===== src/rtl/cpu_pkg.sv =====
// cpu_pkg: shared branch condition codes, resolver states and BTB update record
package cpu_pkg;
    localparam logic [2:0] BR_EQ  = 3'b000;
    localparam logic [2:0] BR_NE  = 3'b001;
    localparam logic [2:0] BR_LT  = 3'b100;
    localparam logic [2:0] BR_GE  = 3'b101;
    localparam logic [2:0] BR_LTU = 3'b110;
    localparam logic [2:0] BR_GEU = 3'b111;
    typedef enum logic {IDLE, FLUSH} rs_state_t;
    typedef struct packed {
        logic [31:0] pc;
        logic [31:0] target;
    } br_update_t;
endpackage


===== src/rtl/br_cond.sv =====
// br_cond: combinational conditional-branch comparator
module br_cond
    import cpu_pkg::*;
(
    input  logic [2:0]  funct3,
    input  logic [31:0] rs1,
    input  logic [31:0] rs2,
    output logic        cond
);
    always_comb
        cond = funct3 == BR_EQ  ? rs1 == rs2 :
               funct3 == BR_NE  ? rs1 != rs2 :
               funct3 == BR_LT  ? $signed(rs1) <  $signed(rs2) :
               funct3 == BR_GE  ? $signed(rs1) >= $signed(rs2) :
               funct3 == BR_LTU ? rs1 <  rs2 :
               funct3 == BR_GEU ? rs1 >= rs2 : 1'b0;
endmodule


===== src/rtl/branch_resolve.sv =====
// branch_resolve: EX-stage branch resolution, BTB update, redirect/flush and statistics
module branch_resolve
    import cpu_pkg::*;
#(
    parameter int FLUSH_CYCLES = 2,
    parameter int CNT_W        = 16
) (
    input  logic             clk,
    input  logic             rst,
    input  logic             ex_valid,
    output logic             ex_ready,
    input  logic             ex_is_br,
    input  logic             ex_is_jal,
    input  logic             ex_is_jalr,
    input  logic [2:0]       ex_funct3,
    input  logic [31:0]      ex_pc,
    input  logic [31:0]      ex_rs1,
    input  logic [31:0]      ex_rs2,
    input  logic [31:0]      ex_imm,
    input  logic             ex_pred_taken,
    input  logic [31:0]      ex_pred_target,
    output logic             update_en,
    output logic [31:0]      pc_upd,
    output logic [31:0]      target_upd,
    output logic             redirect_valid,
    output logic [31:0]      redirect_pc,
    output logic             flush_o,
    output logic             misalign_exc,
    output logic [CNT_W-1:0] br_cnt,
    output logic [CNT_W-1:0] mispred_cnt
);
    localparam logic [3:0] FC = 4'(FLUSH_CYCLES);
    rs_state_t   state, state_n;
    logic [3:0]  fcnt, fcnt_n;
    logic        cond, accept, taken, mispred, misalign, do_upd, do_redir;
    logic [31:0] sum, target, pc4, actual_next, pred_next;
    br_update_t  upd;
    br_cond u_cond (.funct3(ex_funct3), .rs1(ex_rs1), .rs2(ex_rs2), .cond(cond));
    assign ex_ready    = state == IDLE;
    assign flush_o     = state == FLUSH;
    assign accept      = ex_valid && ex_ready && (ex_is_br || ex_is_jal || ex_is_jalr);
    assign sum         = (ex_is_jalr ? ex_rs1 : ex_pc) + ex_imm;
    assign target      = {sum[31:1], sum[0] & ~ex_is_jalr};
    assign pc4         = ex_pc + 32'd4;
    assign taken       = ex_is_jal || ex_is_jalr || (ex_is_br && cond);
    assign actual_next = taken ? target : pc4;
    assign pred_next   = ex_pred_taken ? ex_pred_target : pc4;
    assign mispred     = actual_next != pred_next;
    assign misalign    = taken && target[1];
    assign do_upd      = accept && taken && !misalign;
    assign do_redir    = accept && mispred && !misalign;
    assign upd         = '{pc: ex_pc, target: target};
    always_comb begin
        state_n = state == FLUSH ? (fcnt == 4'd1 ? IDLE : FLUSH) : (do_redir ? FLUSH : IDLE);
        fcnt_n  = state == FLUSH ? fcnt - 4'd1 : (do_redir ? FC : fcnt);
    end
    always_ff @(posedge clk or posedge rst)
        if (rst) begin
            state <= IDLE;
            fcnt  <= '0;
        end else begin
            state <= state_n;
            fcnt  <= fcnt_n;
        end
    // write-side registers: the update/redirect payloads only move when their strobe fires
    always_ff @(posedge clk or posedge rst)
        if (rst) begin
            update_en      <= 1'b0;
            redirect_valid <= 1'b0;
            misalign_exc   <= 1'b0;
            pc_upd         <= '0;
            target_upd     <= '0;
            redirect_pc    <= '0;
            br_cnt         <= '0;
            mispred_cnt    <= '0;
        end else begin
            update_en      <= do_upd;
            redirect_valid <= do_redir;
            misalign_exc   <= accept && misalign;
            if (do_upd) begin
                pc_upd     <= upd.pc;
                target_upd <= upd.target;
            end
            if (do_redir) redirect_pc <= actual_next;
            if (accept && !(&br_cnt)) br_cnt <= br_cnt + CNT_W'(1);
            if (do_redir && !(&mispred_cnt)) mispred_cnt <= mispred_cnt + CNT_W'(1);
        end
endmodule


===== config.mk =====
export PLATFORM = ihp-sg13g2
export DESIGN_NAME = branch_resolve
export DESIGN_NICKNAME = d
export VERILOG_FILES = /design/src/rtl/cpu_pkg.sv /design/src/rtl/br_cond.sv /design/src/rtl/branch_resolve.sv
export SDC_FILE = /design/constraint.sdc
export NUM_CORES = 1
export LEC_CHECK = 0
export BUFFER_PORTS_ARGS = -buffer_cell sg13g2_buf_2
export CAP_MARGIN = 20
export CORE_UTILIZATION = 28
export CTS_CLUSTER_DIAMETER = 60
export CTS_CLUSTER_SIZE = 6
export DETAILED_ROUTE_END_ITERATION = 16
export PLACE_DENSITY = 0.56
export SLEW_MARGIN = 20
export SYNTH_ARGS = -nofsm -noshare
export SYNTH_HDL_FRONTEND = slang
export SYNTH_SLANG_ARGS = --single-unit

===== constraint.sdc =====
create_clock -name clk -period 5.3 [get_ports clk]
set_input_delay 0.265 -clock clk [delete_from_list [all_inputs] [get_ports clk]]
set_output_delay 0.265 -clock clk [all_outputs]
set_load 0.005 [all_outputs]

==> results of run 1 <==
[cell families (layout without fill, tap and decap cells)]
family                    Yosys count  count (layout)  share of synthesized area
AOI/OAI and AO/OA                 251             251                     0.1129
xor gates and xnor gates          193             193                     0.1189
buffers and inverters             268             508                     0.1120
DFF                               136             136                     0.2828
muxes                             163             163                     0.1258
and+or+nand+nor                   621             621                     0.2476
[final cells by class]
type                            instances  area [um2]  share of cell area
Multi-Input combinational cell       1228       14260              0.5297
Sequential cell                       136        6662              0.2476
Timing Repair Buffer                  384        3335              0.1239
Clock buffer                           49        2223             0.08259
Inverter                               67       393.7             0.01463
Clock inverter                          8       43.55            0.001618
[worst max path at each step]
stage | startpoint | end | slack [ns] | cells past startpoint
final | ex_is_jalr | redirect_pc[9] | 0.91 | 22
after global routing | ex_is_jalr | redirect_pc[11] | 0.59 | 22
after CTS | ex_is_jalr | redirect_pc[3] | 0.95 | 22
after detailed placement | ex_is_jalr | redirect_pc[3] | 0.64 | 22
after global placement | ex_pc[8] | redirect_pc[2] | 0.79 | 21
after floorplan | ex_is_jalr | redirect_pc[2] | 2.32 | 27
[stage by stage]
stage                     power [mW]  utilization  hold slack, ns  std cells
after global placement         3.544       0.2964          0.2733       1815
after global routing           5.618       0.3237          0.1092       1872
after floorplan                2.960            -          0.2625       1632
after CTS                      5.407       0.3237          0.1198       1872
final                          5.361       0.3237          0.1755       1872
after detailed placement       3.562       0.2964          0.2785       1815
[where the power goes]
part	internal, mW	switching (mW)
Sequential	1.96	0.176
Clock	1.34	0.482
Combinational	0.695	0.702
Total	4.00	1.36
[flip-flops by register name, indices dropped and copies added, names as in the netlist]
name / flops
misalign_exc: 1
flush_o: 1
update_en: 1
br_cnt: 16
target_upd: 32
mispred_cnt: 16
redirect_valid: 1
pc_upd: 32
fcnt: 4
redirect_pc: 32
[cells in the mapped netlist (36+ instances only)]
master and count:
dfrbpq_1 136, buf_1 103, nor3_1 49, xor2_1 84
nor2_1 91, a221oi_1 36, inv_1 66, nor2b_1 45
a21oi_1 55, nand2_1 105, buf_2 47, o21ai_1 98
nand2b_1 52, mux2_1 160, xnor2_1 109, nand3_1 71
and2_1 41
[per-layer routing]
metal	routed length [um]	part of all wire	up-vias
Metal2	33710	0.49	5716
Metal3	32900	0.47	331
Metal4	2766	0.040	0
Metal1	-	-	6156
Metal5	0	0	-
==> flow_summary_export.csv, run 1 <==
group,metric,value,unit
worst_setup_path,crit_arrival,4.58,ns
clocking,cts_sinks,136,
floorplan,start_util,0.2833,
worst_setup_path,timing.rr.start,"mispred_cnt[1]",
clocking,cts_buffers,49,
route,wire_per_inst,37.06,um
status,run_status,"finished, violations left",
finish,drive_gt1_frac,0.2035,
worst_setup_path,reg2reg_to,"mispred_cnt[11]",
global_routing,use_metal4,0.004415,
global_routing,grt_pass1_wl,98.32,mm
finish,stdcell_area,26910,um2
worst_setup_path,startpoint_type,"input pin",
timing,setup_slack,0.9057,ns
clocking,hold_buffers,0,
timing,rsz0062_at_grt,"no",
timing,maxSlewViolCount,0,
finish,mostFrequentLayoutCell,"buf_2",
floorplan,die_y,325.1,um
worst_setup_path,worstSetupEndpointType,"flop",
floorplan,coreArea,83150,um2
clocking,clock_latency,0.31,ns
worst_hold_path,holdCritPathClass,"input pin to flop",
global_routing,antenna_found_initial,0,
power,vdd_ir_drop_max,3.414,mV
timing,tightestPinTransition,0.5432,ns
worst_hold_path,holdPathEnd,"pc_upd[8]",
floorplan,io_pins,303,
global_routing,grt-busiest-layer,"Metal2",
logic_synthesis,ys_top_cells_by_area,"dfrbpq_1, mux2_1, xnor2_1",
floorplan,die_area,105700,um2
floorplan,tapCellCount,0,
logic_synthesis,syn_avg_cell_area,14.43,um2
logic_synthesis,syn_area,23560,um2
logic_synthesis,syn_nets,1802,
worst_setup_path,crit_type,"input pin to flop",
logic_synthesis,synth_cells,1632,
global_routing,use_metal3,0.1443,
worst_setup_path,reg2regPathDepth,13,
status,violations,"fanout limit",
logic_synthesis,ys_warn_count,1,
clocking,cts_tree,"done",
worst_setup_path,worst_ep_required_time,5.48,ns
clocking,clk_path_buf_depth,3,
timing,fmax,0.2276,GHz
timing,hold_viol,0,
run,drv_cap,0,
power,p_per_area,199.2,nW/um2
floorplan,die_x,325.1,um
route,vias,12200,
timing,slew_headroom,0.7834,
finish,final_cell_mix,"buf_2, mux2_1, dfrbpq_1",
logic_synthesis,ys.flop_type,"dfrbpq_1",
timing,fin_crit_sh,0.8291,
clocking,cts_setup_buffers,0,
finish,antenna_cells,0,
worst_setup_path,cp_top_family,"simple AND/OR/NAND/NOR gates",
timing,setup_viol,0,
worst_setup_path,regToRegSetupSlack,3.04,ns
route,firstDrtPassIters,5,
placed_design,place_ws,0.6414,ns
clocking,clkTransAtPathRegs,0.02,ns
floorplan,placementRows,76,
power,leakage,3667,nW
logic_synthesis,yosysUniqueCellTypes,40,
finish,final_nets,2036,
placed_design,placed_cell_area,24650,um2
global_routing,grt_overflow,0,
timing,fin_crit,4.394,ns
route,viasPerCell,6.519,
route,drcViolationCount,0,
global_routing,metal2_usage,0.1958,
worst_setup_path,worstPathCellList,"buf_2, buf_1, buf_1, mux2_1, xnor2_1, nor2_1, a221oi_1, a21o_1, buf_1, and2_1, a221oi_1, nor2_1, nor4_1, nand4_1, nor4_1, a21oi_1, nor4_2, nand2b_1, inv_16, buf_1, buf_1, mux2_1",
clocking,clock_tree.htree_level_count,5,
clocking,clock-root-buffer,"buf_16",
placed_design,hpwl,59.40,mm
global_routing,grt_pass1_vias,12300,
worst_setup_path,cp_slowest_stage_delay,0.34,ns
worst_setup_path,critPathSlowestCell,"nor4_2",
finish,syn2layout_area_growth,14.25,%
placed_design,place_congestion,0.5647,
route,routed_wl,69.38,mm
logic_synthesis,yosys.area.top_type,"dfrbpq_1",
worst_setup_path,cpMostUsedCell,"buf_1",
global_routing,grt_max_degree,17,
logic_synthesis,ys_seq_elements,136,
placed_design,portBuffers,302,
worst_hold_path,hp-start,"ex_pc[8]",
worst_setup_path,cp_max_fo,8,
timing,drv_fanout,1,
timing,finalSetupTns,0,ns
logic_synthesis,synth_seq_area_share,0.2828,
route,ant_nets,0,
route,drt-initial-drc-count,784,
worst_setup_path,path_buf_inv,7,
finish,fillCellCount,5545,
clocking,post_cts_resized,0,
logic_synthesis,synth_top_area_share,0.2828,
worst_hold_path,whs_path_depth,2,
global_routing,grt_usage,0.08491,
timing,finClkSkew,0.01196,ns
Note: power is estimated with default switching activity, not from simulation.
==> inputs of run 2 (changes only) <==
- PLACE_DENSITY: 0.56 -> 0.58
- clock period: 5.3 -> 4 ns (I/O delays scaled with it)
==> run 2 against run 1 <==
The run still ends with fanout limit unresolved. First-iteration DRC count is 8.9% lower. Die area stayed put. Clock skew is 0.0010 ns higher. Largest power group unchanged. Worst hold slack worse by 0.050 ns. Flip-flop and latch count stayed put. Highest routed layer is now Metal5. Via count is 0.61% lower. Utilization is 0.12 points higher. Sequential power is 32% higher. Final area is 0.37% higher. Critical path depth is 2 lower. Cell count is 0.64% higher. Power is 32% higher. Critical path type unchanged.
==> flow_summary_export.csv, run 2 (synthesized netlist as in run 1, its figures left out) <==
group,metric,value,unit
status,run_status,"finished, violations left",
status,violations,"fanout limit",
power,clockPowerShare,0.338,
worst_setup_path,cp_max_fo,8,
timing,maxSlewViolCount,0,
route,drt-initial-drc-count,714,
run,drv_cap,0,
global_routing,grt_pass1_vias,12240,
worst_hold_path,holdPathEnd,"pc_upd[27]",
power,power_frac_seq,0.399,
floorplan,tapCellCount,0,
clocking,cts_setup_buffers,0,
clocking,cts_sinks,136,
power,leakage,3669,nW
route,viasPerCell,6.437,
timing,drv_fanout,1,
floorplan,coreArea,83150,um2
clocking,cts_buffers,49,
timing,tightestPinTransition,0.5104,ns
route,wl_metal2,33.65,mm
worst_setup_path,reg2regPathDepth,13,
worst_hold_path,whs_path_depth,2,
clocking,post_cts_resized,0,
finish,reg_top3,"pc_upd: 32 flops, redirect_pc: 32 flops, target_upd: 32 flops",
timing,finalSetupTns,0,ns
clocking,clock_latency,0.31,ns
floorplan,io_pins,303,
clocking,clk_path_buf_depth,3,
power,p_per_area,262.1,nW/um2
floorplan,die_x,325.1,um
clocking,cts_tree,"done",
clocking,clkTransAtPathRegs,0.02,ns
timing,rsz0062_at_grt,"no",
finish,antenna_cells,0,
floorplan,die_y,325.1,um
floorplan,die_area,105700,um2
floorplan,placementRows,76,
global_routing,grt_usage,0.08300,
route,routed_wl,68.71,mm
clocking,clock-root-buffer,"buf_16",
finish,syn2layout_area_growth,14.67,%
global_routing,antenna_found_initial,0,
timing,finClkSkew,0.01299,ns
finish,final_cell_mix,"buf_2, mux2_1, dfrbpq_1",
clocking,hold_buffers,0,
timing,fin_crit_sh,0.8684,
placed_design,hpwl,58.98,mm
finish,final_nets,2048,
power,switching_share,0.2509,
global_routing,grt_max_degree,17,
worst_setup_path,worstSetupEndpointType,"flop",
worst_setup_path,crit_type,"input pin to flop",
route,firstDrtPassIters,4,
timing,setup_viol,0,
finish,drive_gt1_frac,0.2044,
timing,hold_viol,0,
global_routing,grt_overflow,0,
power,vdd_ir_drop_max,8.662,mV
power,p_switching,1.777,mW
clocking,clock_tree.htree_level_count,5,
worst_setup_path,timing.rr.start,"mispred_cnt[1]",
floorplan,start_util,0.2833,
timing,fin_crit,3.473,ns
finish,mostFrequentLayoutCell,"buf_2",
worst_setup_path,startpoint_type,"input pin",
power,combPwrFrac,0.264,
route,drcViolationCount,0,
timing,slew_headroom,0.7965,
power,p_total,7.081,mW
timing,fmax,0.2879,GHz
placed_design,place_congestion,0.5678,
worst_setup_path,worst_ep_required_time,4.17,ns
worst_setup_path,crit_arrival,3.64,ns
worst_setup_path,reg2reg_to,"mispred_cnt[11]",
route,route.metal4.wl,2.551,mm
route,wire_per_inst,36.47,um
worst_setup_path,regToRegSetupSlack,1.80,ns
worst_hold_path,hp-start,"ex_pc[27]",
placed_design,portBuffers,302,
route,vias,12130,
power,p_int,5.301,mW
finish,fin_util,0.3249,
global_routing,grt_pass1_wl,97.06,mm
route,ant_nets,0,
route,dr_wl_metal3,32.47,mm
worst_hold_path,holdCritPathClass,"input pin to flop",
## run 2: metrics by stage
| step | std cells | hold slack, ns | area [um2] | setup slack, ns |
|---|---|---|---|---|
| 2_1_floorplan | 1632 | 0.2625 | 23560 | 1.086 |
| 3_3_place_gp | 1827 | 0.2736 | 24750 | 0.2397 |
| 3_5_place_dp | 1827 | 0.2788 | 24750 | 0.1821 |
| 4_1_cts | 1884 | 0.07240 | 27010 | 0.4979 |
| 5_1_grt | 1884 | 0.03367 | 27010 | 0.1899 |
| 6_report | 1884 | 0.1256 | 27010 | 0.5265 |
## run 2: power by group through the flow
stage	clock network [mW]	registers (mW)	logic, mW
5_1_grt	2.49	2.88	2.06
3_3_place_gp	0	2.83	1.88
6_report	2.39	2.82	1.87
3_5_place_dp	0	2.84	1.89
4_1_cts	2.41	2.83	1.90
2_1_floorplan	0	2.78	1.14
## run 2: worst max path at each step
stage,to,from
floorplan,redirect_pc[2],ex_is_jalr
global placement,redirect_pc[4],ex_pc[15]
detailed placement,redirect_pc[4],ex_pc[15]
CTS,redirect_pc[9],ex_pc[15]
global route,redirect_pc[9],ex_is_jalr
finish,redirect_pc[9],ex_is_jalr
## run 2: cell type report
cell class	count	area (um2)
Timing Repair Buffer	396	3435
Inverter	67	393.7
Clock buffer	49	2223
Fill cell	5516	56140
Clock inverter	8	43.55
Multi-Input combinational cell	1228	14260
Sequential cell	136	6662
## run 2: worst max-delay path: stages
cell	delay (ns)
buf_2	0.12
buf_4	0.16
buf_2	0.15
buf_1	0.21
mux2_1	0.28
xnor2_1	0.20
nor2_1	0.16
nand4_1	0.17
a221oi_1	0.23
a21o_1	0.27
xnor2_1	0.12
a22oi_1	0.09
nand4_1	0.14
nor4_1	0.21
a21oi_1	0.12
nor4_2	0.14
nand2b_1	0.26
inv_16	0.06
buf_1	0.18
mux2_1	0.17
## run 2: metal layers
layer | part of all wire | global-route usage | vias up
Metal5 | 0.00054 | 0 | -
Metal4 | 0.037 | 0.003813 | 6
Metal3 | 0.47 | 0.1416 | 350
Metal2 | 0.49 | 0.1912 | 5592
Metal1 | - | - | 6180
==> inputs of run 3 (changes only) <==
- BUFFER_PORTS_ARGS: -buffer_cell sg13g2_buf_2 -> not set
- CAP_MARGIN: 20 -> not set
- CTS_CLUSTER_DIAMETER: 60 -> not set
- DONT_BUFFER_PORTS: not set -> 1
- PLACE_DENSITY: 0.58 -> 0.54
==> run 3 against run 2 <==
The flow still finishes with violations (fanout limit). Utilization shrank 3.0 points. Flip-flop and latch count is the same. Register-to-register slack is essentially flat. Clock-buffer cell count is the same. Sequential power grew 7%. First-iteration DRC count grew 20%. Maximum frequency grew 4.6%. Cell count shrank 16%. Non-clock buffer count shrank 303. Combinational power shrank 33%. Critical path type unchanged. Critical endpoint unchanged. Largest cell class unchanged.
==> flow_summary_export.csv, run 3 (synthesized netlist as in run 1, its figures left out) <==
group,metric,value,unit
finish,final_cell_mix,"mux2_1, dfrbpq_1, xnor2_1",
floorplan,placementRows,76,
floorplan,io_pins,303,
worst_setup_path,worstSetupEndpointType,"flop",
timing,drv_fanout,1,
route,drt-initial-drc-count,856,
status,violations,"fanout limit",
timing,finClkSkew,0.01335,ns
finish,antenna_cells,0,
route,routed_wl,69.05,mm
finish,final_nets,1745,
timing,slew_headroom,0.7887,
status,run_status,"finished, violations left",
clocking,clkTransAtPathRegs,0.02,ns
worst_setup_path,regToRegSetupSlack,1.81,ns
clocking,clock_latency,0.31,ns
timing,rsz0062_at_grt,"no",
timing,fmax,0.3012,GHz
route,wire_per_inst,43.68,um
finish,drive_gt1_frac,0.05123,
floorplan,coreArea,83150,um2
floorplan,tapCellCount,0,
global_routing,grt_max_degree,47,
timing,maxSlewViolCount,0,
floorplan,start_util,0.2833,
run,drv_cap,0,
power,clockPowerShare,0.359,
worst_setup_path,crit_arrival,3.49,ns
floorplan,die_x,325.1,um
power,vdd_ir_drop_max,3.702,mV
placed_design,hpwl,58.87,mm
clocking,clk_path_buf_depth,3,
global_routing,grt_pass1_vias,11050,
timing,hold_viol,0,
finish,syn2layout_area_growth,4.036,%
worst_hold_path,holdPathEnd,"pc_upd[14]",
worst_hold_path,holdCritPathClass,"input pin to flop",
route,wl_metal2,32.74,mm
timing,setup_viol,0,
global_routing,antenna_found_initial,2,
power,power_frac_seq,0.453,
route,firstDrtPassIters,5,
timing,tightestPinTransition,0.5298,ns
power,leakage,3812,nW
finish,fin_util,0.2947,
worst_hold_path,hp-start,"ex_pc[14]",
global_routing,grt_pass1_wl,95.67,mm
worst_setup_path,crit_type,"input pin to flop",
worst_setup_path,worst_ep_required_time,4.17,ns
clocking,cts_setup_buffers,0,
placed_design,portBuffers,0,
floorplan,die_y,325.1,um
clocking,clock-root-buffer,"buf_16",
power,p_int,5.014,mW
route,viasPerCell,7.185,
finish,mostFrequentLayoutCell,"mux2_1",
worst_setup_path,reg2reg_to,"mispred_cnt[11]",
route,vias,11360,
route,drcViolationCount,0,
route,dr_wl_metal3,33.05,mm
timing,fin_crit,3.320,ns
floorplan,die_area,105700,um2
timing,finalSetupTns,0,ns
power,p_per_area,271.6,nW/um2
worst_setup_path,cp_max_fo,46,
global_routing,grt_overflow,0,
route,ant_nets,0,
route,route.metal4.wl,3.211,mm
global_routing,grt_usage,0.08394,
power,p_switching,1.638,mW
worst_setup_path,timing.rr.start,"mispred_cnt[1]",
timing,fin_crit_sh,0.8301,
worst_setup_path,reg2regPathDepth,13,
worst_setup_path,startpoint_type,"input pin",
clocking,cts_sinks,136,
power,switching_share,0.2461,
clocking,clock_tree.htree_level_count,5,
placed_design,place_congestion,0.5545,
finish,reg_top3,"pc_upd: 32 flops, redirect_pc: 32 flops, target_upd: 32 flops",
power,combPwrFrac,0.188,
clocking,cts_tree,"done",
worst_hold_path,whs_path_depth,1,
clocking,cts_buffers,49,
==> run 3: cell count changes in the layout (fill, tap and decap cells not counted) <==
cell / previous run / this run
buf_2: 305 / 1
buf_1: 90 / 64
dlygate4sd3_1: 0 / 27
==> run 3: worst max path at each step <==
stage | slack [ns] | startpoint | to
5_1_grt | 0.38 | ex_is_jalr | redirect_pc[9]
6_report | 0.68 | ex_is_jalr | redirect_pc[9]
4_1_cts | 0.64 | ex_is_jalr | redirect_pc[23]
2_1_floorplan | 1.09 | ex_is_jalr | redirect_pc[2]
3_3_place_gp | 0.37 | ex_is_jalr | redirect_pc[5]
3_5_place_dp | 0.34 | ex_is_jalr | redirect_pc[24]
==> run 3: cell type report <==
cell class / instances / area (um2)
clock buffer: 49 / 2223
clock inverter: 8 / 43.55
fill: 5519 / 58640
inverter: 67 / 393.7
multi-input combinational: 1228 / 14260
sequential: 136 / 6662
timing repair buffer: 93 / 929.0
==> run 3: timing repair <==
action                                 in CTS  in global routing
resized for setup                           0                  0
endpoints found under the hold margin       9                 18
hold buffers                                9                 18
==> run 3: stage by stage <==
| stage | instance area, um2 | hold slack, ns | instances | power, mW | worst slack (ns) |
|---|---|---|---|---|---|
| 5_1_grt | 24510 | 0.02955 | 1581 | 6.962 | 0.3807 |
| 2_1_floorplan | 23560 | 0.2625 | 1632 | 3.921 | 1.086 |
| 4_1_cts | 24210 | 0.001994 | 1563 | 6.715 | 0.6441 |
| 3_3_place_gp | 21800 | 0.3003 | 1497 | 4.267 | 0.3671 |
| 6_report | 24510 | 0.04223 | 1581 | 6.656 | 0.6796 |
| 3_5_place_dp | 21800 | 0.3024 | 1497 | 4.290 | 0.3437 |
==> run 3: power groups by stage <==
stage	Combinational (mW)	Clock, mW	Sequential [mW]
after global routing	1.37	2.50	3.09
after global placement	1.21	0	3.06
after floorplan	1.14	0	2.78
final	1.25	2.39	3.01
after CTS	1.23	2.43	3.05
after detailed placement	1.23	0	3.06
==> run 3: metal layers <==
metal,vias to the layer above,share of wire,track usage
Metal2,5435,0.47,0.1897
Metal3,347,0.48,0.1449
Metal4,6,0.047,0.005338
Metal5,-,0.00074,0
Metal1,5572,-,-
==> run 3: worst max-delay path, stage by stage <==
cell and delay [ns]:
mux2_1 0.23, xnor2_1 0.20, nor2_1 0.28, a221oi_1 0.13
a21o_1 0.24, a221oi_1 0.30, xnor2_1 0.34, xnor2_1 0.17
nor3_1 0.07, a221oi_1 0.21, nor4_1 0.10, a21oi_1 0.13
nor4_2 0.07, nand2b_1 0.30, inv_16 0.07, buf_1 0.22
mux2_1 0.21
